==> config.mk <==
export PLATFORM = asap7
export DESIGN_NAME = rps_match_controller
export DESIGN_NICKNAME = d
export VERILOG_FILES = /design/src/rtl/rps_pkg.sv /design/src/rtl/rps_lfsr.sv /design/src/rtl/rps_match_controller.sv
export SDC_FILE = /design/constraint.sdc
export NUM_CORES = 1
export LEC_CHECK = 0
export BUFFER_PORTS_ARGS = -buffer_cell BUFx2_ASAP7_75t_R
export CORE_MARGIN = 1
export CORE_UTILIZATION = 55
export CORNER = TC
export CTS_CLUSTER_DIAMETER = 15
export CTS_CLUSTER_SIZE = 8
export DETAILED_ROUTE_END_ITERATION = 10
export GPL_TIMING_DRIVEN = 0
export PLACE_DENSITY_LB_ADDON = 0.08
export SETUP_SLACK_MARGIN = 20.0
export SYNTH_ARGS = -nofsm -noshare
export SYNTH_HDL_FRONTEND = slang
export SYNTH_SLANG_ARGS = --single-unit
==> constraint.sdc <==
# times in ps, capacitances in fF
create_clock -name clock -period 450 [get_ports clock]
set_input_delay 22.5 -clock clock [delete_from_list [all_inputs] [get_ports clock]]
set_output_delay 22.5 -clock clock [all_outputs]
set_load 2 [all_outputs]
==> src/rtl/rps_pkg.sv <==
// Shared types and helpers for the best-of-N rock-paper-scissors match.
// Choice, outcome and FSM encodings plus the LFSR tap mask.
package rps_pkg;

  typedef enum logic [1:0] {
    NONE     = 2'b00,
    ROCK     = 2'b01,
    PAPER    = 2'b10,
    SCISSORS = 2'b11
  } choice_t;

  typedef enum logic [1:0] {
    WIN,
    LOSE,
    TIE
  } outcome_t;

  typedef enum logic [1:0] {
    IDLE,
    WAIT_CHOICE,
    REVEAL,
    DONE
  } state_t;

  localparam logic [15:0] LFSR_TAPS = 16'hB400;

  function automatic logic beats(choice_t a, choice_t b);
    return (a == ROCK     && b == SCISSORS) ||
           (a == SCISSORS && b == PAPER)    ||
           (a == PAPER    && b == ROCK);
  endfunction

endpackage

==> src/rtl/rps_lfsr.sv <==
// Free-running right-shift Galois LFSR used as the computer's dice.
// Steps every cycle from reset; the seed must be non-zero.
module rps_lfsr
  import rps_pkg::*;
#(
  parameter int WIDTH = 16,
  parameter logic [WIDTH-1:0] SEED = WIDTH'(16'hACE1)
) (
  input  logic             clock,
  input  logic             reset_button,
  output logic [WIDTH-1:0] state
);

  localparam logic [WIDTH-1:0] TAPS = WIDTH'(LFSR_TAPS);

  always_ff @(posedge clock or posedge reset_button) begin
    if (reset_button) state <= SEED;
    else              state <= (state >> 1) ^ (state[0] ? TAPS : '0);
  end

endmodule

==> src/rtl/rps_match_controller.sv <==
// Best-of-N rock-paper-scissors match controller: edge-detects buttons,
// draws the computer's choice from an LFSR and scores each round.
module rps_match_controller
  import rps_pkg::*;
#(
  parameter int ROUNDS_TO_WIN = 3,
  parameter int SCORE_W = 4,
  parameter int REVEAL_CYCLES = 8,
  parameter int TIMEOUT_CYCLES = 0,
  parameter logic [15:0] LFSR_SEED = 16'hACE1
) (
  input  logic               clock,
  input  logic               reset_button,
  input  logic               rock_button,
  input  logic               paper_button,
  input  logic               scissors_button,
  input  logic               start_button,
  output logic [1:0]         player_choice,
  output logic [1:0]         computer_choice,
  output logic [SCORE_W-1:0] player_score,
  output logic [SCORE_W-1:0] computer_score,
  output logic               win_led,
  output logic               lose_led,
  output logic               tie_led,
  output logic               match_over,
  output logic               match_won
);

  localparam int CNT_W = 16;
  localparam logic [CNT_W-1:0] REV_LAST = CNT_W'(REVEAL_CYCLES - 1);
  localparam logic [CNT_W-1:0] TMO_LAST =
    CNT_W'((TIMEOUT_CYCLES > 0) ? TIMEOUT_CYCLES - 1 : 0);
  localparam logic [SCORE_W-1:0] WIN_CNT = SCORE_W'(ROUNDS_TO_WIN);

  state_t           fsm;
  logic [15:0]      lfsr;
  logic             lfsr_unused;
  logic [3:0]       btn;
  logic [3:0]       btn_q;
  logic [3:0]       press;
  logic [2:0]       sel;
  logic             choice_ok;
  logic             timeout;
  logic [CNT_W-1:0] cnt;
  choice_t          pick;
  choice_t          draw;
  outcome_t         res;

  rps_lfsr #(
    .WIDTH(16),
    .SEED (LFSR_SEED)
  ) u_lfsr (
    .clock       (clock),
    .reset_button(reset_button),
    .state       (lfsr)
  );

  assign lfsr_unused = ^lfsr[15:4];

  assign btn   = {start_button, scissors_button, paper_button, rock_button};
  assign press = btn & ~btn_q;

  // One fresh press and nothing else held; chords are ignored.
  assign choice_ok = $onehot(press[2:0]) && (btn[2:0] == press[2:0]);
  assign sel       = press[2:0] & {3{choice_ok}};
  assign timeout   = (TIMEOUT_CYCLES > 0) && (cnt == TMO_LAST);

  always_comb begin
    pick = NONE;
    unique case (1'b1)
      sel[0]:  pick = ROCK;
      sel[1]:  pick = PAPER;
      sel[2]:  pick = SCISSORS;
      default: pick = NONE;
    endcase
  end

  always_comb begin
    draw = choice_t'(lfsr[1:0]);
    if (draw == NONE) draw = choice_t'(lfsr[3:2]);
    if (draw == NONE) draw = ROCK;
  end

  always_comb begin
    res = LOSE;
    if (choice_ok) begin
      if (pick == draw)        res = TIE;
      else if (beats(pick, draw)) res = WIN;
      else                     res = LOSE;
    end
  end

  always_ff @(posedge clock or posedge reset_button) begin
    if (reset_button) begin
      fsm             <= IDLE;
      btn_q           <= '0;
      cnt             <= '0;
      player_choice   <= NONE;
      computer_choice <= NONE;
      player_score    <= '0;
      computer_score  <= '0;
      win_led         <= 1'b0;
      lose_led        <= 1'b0;
      tie_led         <= 1'b0;
      match_over      <= 1'b0;
      match_won       <= 1'b0;
    end else begin
      btn_q <= btn;
      unique case (fsm)
        IDLE: begin
          if (press[3]) begin
            player_score   <= '0;
            computer_score <= '0;
            cnt            <= '0;
            fsm            <= WAIT_CHOICE;
          end
        end
        WAIT_CHOICE: begin
          if (choice_ok || timeout) begin
            player_choice   <= pick;
            computer_choice <= draw;
            win_led         <= (res == WIN);
            lose_led        <= (res == LOSE);
            tie_led         <= (res == TIE);
            if (res == WIN && player_score < WIN_CNT)
              player_score <= player_score + SCORE_W'(1);
            if (res == LOSE && computer_score < WIN_CNT)
              computer_score <= computer_score + SCORE_W'(1);
            cnt <= '0;
            fsm <= REVEAL;
          end else begin
            cnt <= cnt + CNT_W'(1);
          end
        end
        REVEAL: begin
          if (cnt == REV_LAST) begin
            cnt     <= '0;
            tie_led <= 1'b0;
            if (player_score == WIN_CNT || computer_score == WIN_CNT) begin
              match_over <= 1'b1;
              match_won  <= (player_score == WIN_CNT);
              win_led    <= (player_score == WIN_CNT);
              lose_led   <= (player_score != WIN_CNT);
              fsm        <= DONE;
            end else begin
              win_led  <= 1'b0;
              lose_led <= 1'b0;
              fsm      <= WAIT_CHOICE;
            end
          end else begin
            cnt <= cnt + CNT_W'(1);
          end
        end
        DONE: begin
          if (press[3]) begin
            player_choice   <= NONE;
            computer_choice <= NONE;
            player_score    <= '0;
            computer_score  <= '0;
            win_led         <= 1'b0;
            lose_led        <= 1'b0;
            tie_led         <= 1'b0;
            match_over      <= 1'b0;
            match_won       <= 1'b0;
            cnt             <= '0;
            fsm             <= WAIT_CHOICE;
          end
        end
        default: fsm <= IDLE;
      endcase
    end
  end

endmodule
==> results.toml <==
[sta]
rsz0062_at_grt = "false"
finalClockSkew_ps = 8.25
min_period_ps = 347
fmax_ghz = 2.88
maxSlewViolCount = 0
worstMarginPinSlew_ps = 79.7
period_share_pct = 77.0
finalHoldViolations = 0
fin_tns_setup_ps = 0
slew_headroom_pct = 75.1
setup_slack_ps = 103
setup_violations = 0
holdWs_ps = 1.99

[worst_hold_path]
min_path_type = "input pin to asynchronous set/reset pin"

[setup_path]
end_kind = "flop"
cpLargestDelayFamily = "simple AND/OR/NAND/NOR gates"
path_cells = "OR4x1 -> AO21x1 -> BUFx6f -> OR4x1 -> BUFx6f -> OR3x1 -> XOR2x2 -> AND2x2"
crit_arrival_ps = 394
cp.depth = 8
timing.critical_path.fanout_max = 8
crit_type = "flop to flop"
worstReg2RegEnd = "cnt[15]$_DFFE_PP0P_"
r2r_setup_slack_ps = 103
cp.required_ps = 497
cp_slowest_cell = "DFFASRHQNx1"
cp.buffers_inverters = 2
reg2regPathDepth = 8
slowest_delay_ps = 89
startpoint_type = "flop"
crit-reg2reg-launch = "cnt[0]$_DFFE_PP0P_"

[layout]
final_area_um2 = 47.3
syn2layout_area_growth_pct = 20.9
fill_cells = 371
drive_gt1_share_pct = 25.5
antennaDiodeCount = 0
final_util_pct = 69.8
nets = 358

[power_and_ir_drop]
max-vdd-ir-drop_mv = 2.30
cellLeakagePower_nw = 31.7
power_density_nw_per_um2 = 8110

[routing]
wl_per_cell_um = 1.55
dr.pass1.iters = 2
wirelength_um = 640
drc = 0
drt_iter0_markers = 66
ant_nets = 0
via_per_inst = 6.22
vias = 2570

[floorplan]
die-area_um2 = 109
core_area_um2 = 67.8
io_pins = 23
num_rows = 30
die_x_um = 10.4
die_y_um = 10.4
initial_core_util_pct = 57.7

[synth]
synth-seq-area-share_pct = 53.3
syn_inst = 252
synthArstFlopShare_pct = 100
post_synth.cell_area_avg_um2 = 0.155
ys_warn_count = 1
ys_types = 33
synthFlopType = "DFFASRHQNx1"
ys_ff_latch = 55
netlist_area_um2 = 39.1

[clock_network]
insertion_delay_ps = 61
clock-sinks = 55
htree_levels = 2
cts_made_buffers = 5
clk_pin_slew_ps = 53
cts_tree = "built"
root_buffer = "BUFx2"
cts_buffer_depth = 2

[placement]
place_area_um2 = 45.4
finalWeightedCongestion = 0.555
post-place-ws_ps = 112
dpl.hpwl_um = 481
portBuffers = 22

[global_route]
grt_usage_pct = 7.46
grt_max_degree = 22
grt.overflow.total = 0
grt_pass1_vias = 2453
grt_pass1_wl_mm = 1.07

[status]
run_status = "complete, no violations"

[job]
drv_cap = 0
-- metrics by stage --
| stage | cells | total power, mW |
|---|---|---|
| after floorplan | 306 | 0.289 |
| after CTS | 413 | 0.386 |
| after detailed placement | 390 | 0.323 |
| final | 413 | 0.384 |
| after global placement | 388 | 0.321 |
| after global routing | 413 | 0.400 |
-- worst max-delay path by stage --
stage                  startpoint                  end  slack (ps)
4_1_cts        cnt[0]$_DFFE_PP0P_  cnt[15]$_DFFE_PP0P_         104
3_3_place_gp   cnt[0]$_DFFE_PP0P_  cnt[15]$_DFFE_PP0P_         112
3_5_place_dp   cnt[0]$_DFFE_PP0P_  cnt[15]$_DFFE_PP0P_         112
5_1_grt        cnt[0]$_DFFE_PP0P_  cnt[15]$_DFFE_PP0P_          96
6_report       cnt[0]$_DFFE_PP0P_  cnt[15]$_DFFE_PP0P_         103
2_1_floorplan  cnt[0]$_DFFE_PP0P_  cnt[15]$_DFFE_PP0P_         122
-- worst register-to-register path, stage delays in order (launching register included) --
cell and delay (ps):
DFFASRHQNx1 89, OR4x1 44, AO21x1 26, BUFx6f 22
OR4x1 42, BUFx6f 23, OR3x1 34, XOR2x2 35
AND2x2 19
-- layout by cell type (no fill, tap or decap), types with 3 or more instances in the layout --
cell,Yosys,routed
OR3x1,11,11
AND3x1,17,17
AND4x1,8,8
INVx1,37,36
AND5x1,3,3
XNOR2x2,4,4
AOI21x1,4,4
OR2x2,4,4
BUFx2,4,47
OA211x2,4,4
OR4x1,6,6
XOR2x2,7,7
BUFx6f,3,3
DFFASRHQNx1,55,55
NAND2x1,15,15
NOR2x1,14,14
AND2x2,12,12
OAI21x1,9,9
TIEHIx1,1,55
AO21x1,15,15
-- where the power goes --
group | switching [mW] | internal, mW
Clock | 0.0468 | 0.0164
Combinational | 0.101 | 0.0784
Sequential | 0.0200 | 0.121
Total | 0.168 | 0.216
-- synth_stat cells, drive strengths merged (2+ instances only) --
library cell,instances,area share (%)
AOI221,2,1.0
AND4,8,2.1
INV,37,4.1
BUF,8,2.1
DFFASRHQN,55,53
OAI21,9,2.7
OR3,11,2.5
NOR2,14,3.1
OR4,7,1.9
AO22,2,0.67
OR5,2,0.60
NOR3,2,0.82
XNOR2,5,2.1
AOI21,4,1.2
AND3,17,3.8
AND5,3,0.89
XOR2,7,2.9
AND2,12,2.7
AO21,15,3.4
OA211,4,1.2
NAND2,15,3.4
AO32,2,0.60
OA21,2,0.52
OR2,4,0.89
-- final cells by class --
class / count / area, um2 / area share, %
tap: 60 / 1.75 / 3.70
sequential: 55 / 20.8 / 44.1
clock buffer: 6 / 0.437 / 0.924
timing repair buffer: 39 / 3.22 / 6.81
tie: 55 / 2.41 / 5.08
clock inverter: 2 / 0.394 / 0.832
buffer: 8 / 0.816 / 1.73
multi-input combinational: 151 / 15.8 / 33.4
inverter: 37 / 1.63 / 3.45
-- registers in the layout (all words and copies together), names as in the netlist, 2 cells and up --
signal / flops
player_score: 4
btn_q: 4
fsm: 2
computer_score: 4
u_lfsr.state: 16
player_choice: 2
computer_choice: 2
cnt: 16
-- routing by layer --
| layer | vias up | GRT usage, % | wire length, um |
|---|---|---|---|
| M1 | 990 | - | - |
| M2 | 1433 | 16.6 | 237 |
| M3 | 125 | 15.5 | 332 |
| M4 | 22 | 2.48 | 52 |
| M5 | 0 | 1.88 | 17 |
| M6 | 0 | 0 | 0 |
| M7 | - | 0 | 0 |
-- timing repair --
action / in CTS / in global routing
gates resized for setup: 0 / 0
hold endpoints to repair: 20 / 0
setup buffers: 0 / 0
hold buffers: 15 / 0
-- cell families after synthesis --
kind of cell | share of synthesized area (%)
buffers and inverters | 6.22
AO/OA/AOI/OAI | 12.4
other | 0.112
XOR/XNOR | 4.96
flip-flops | 53.3
AND/OR/NAND/NOR | 23.0
Note: power is estimated with default switching activity, not from simulation.
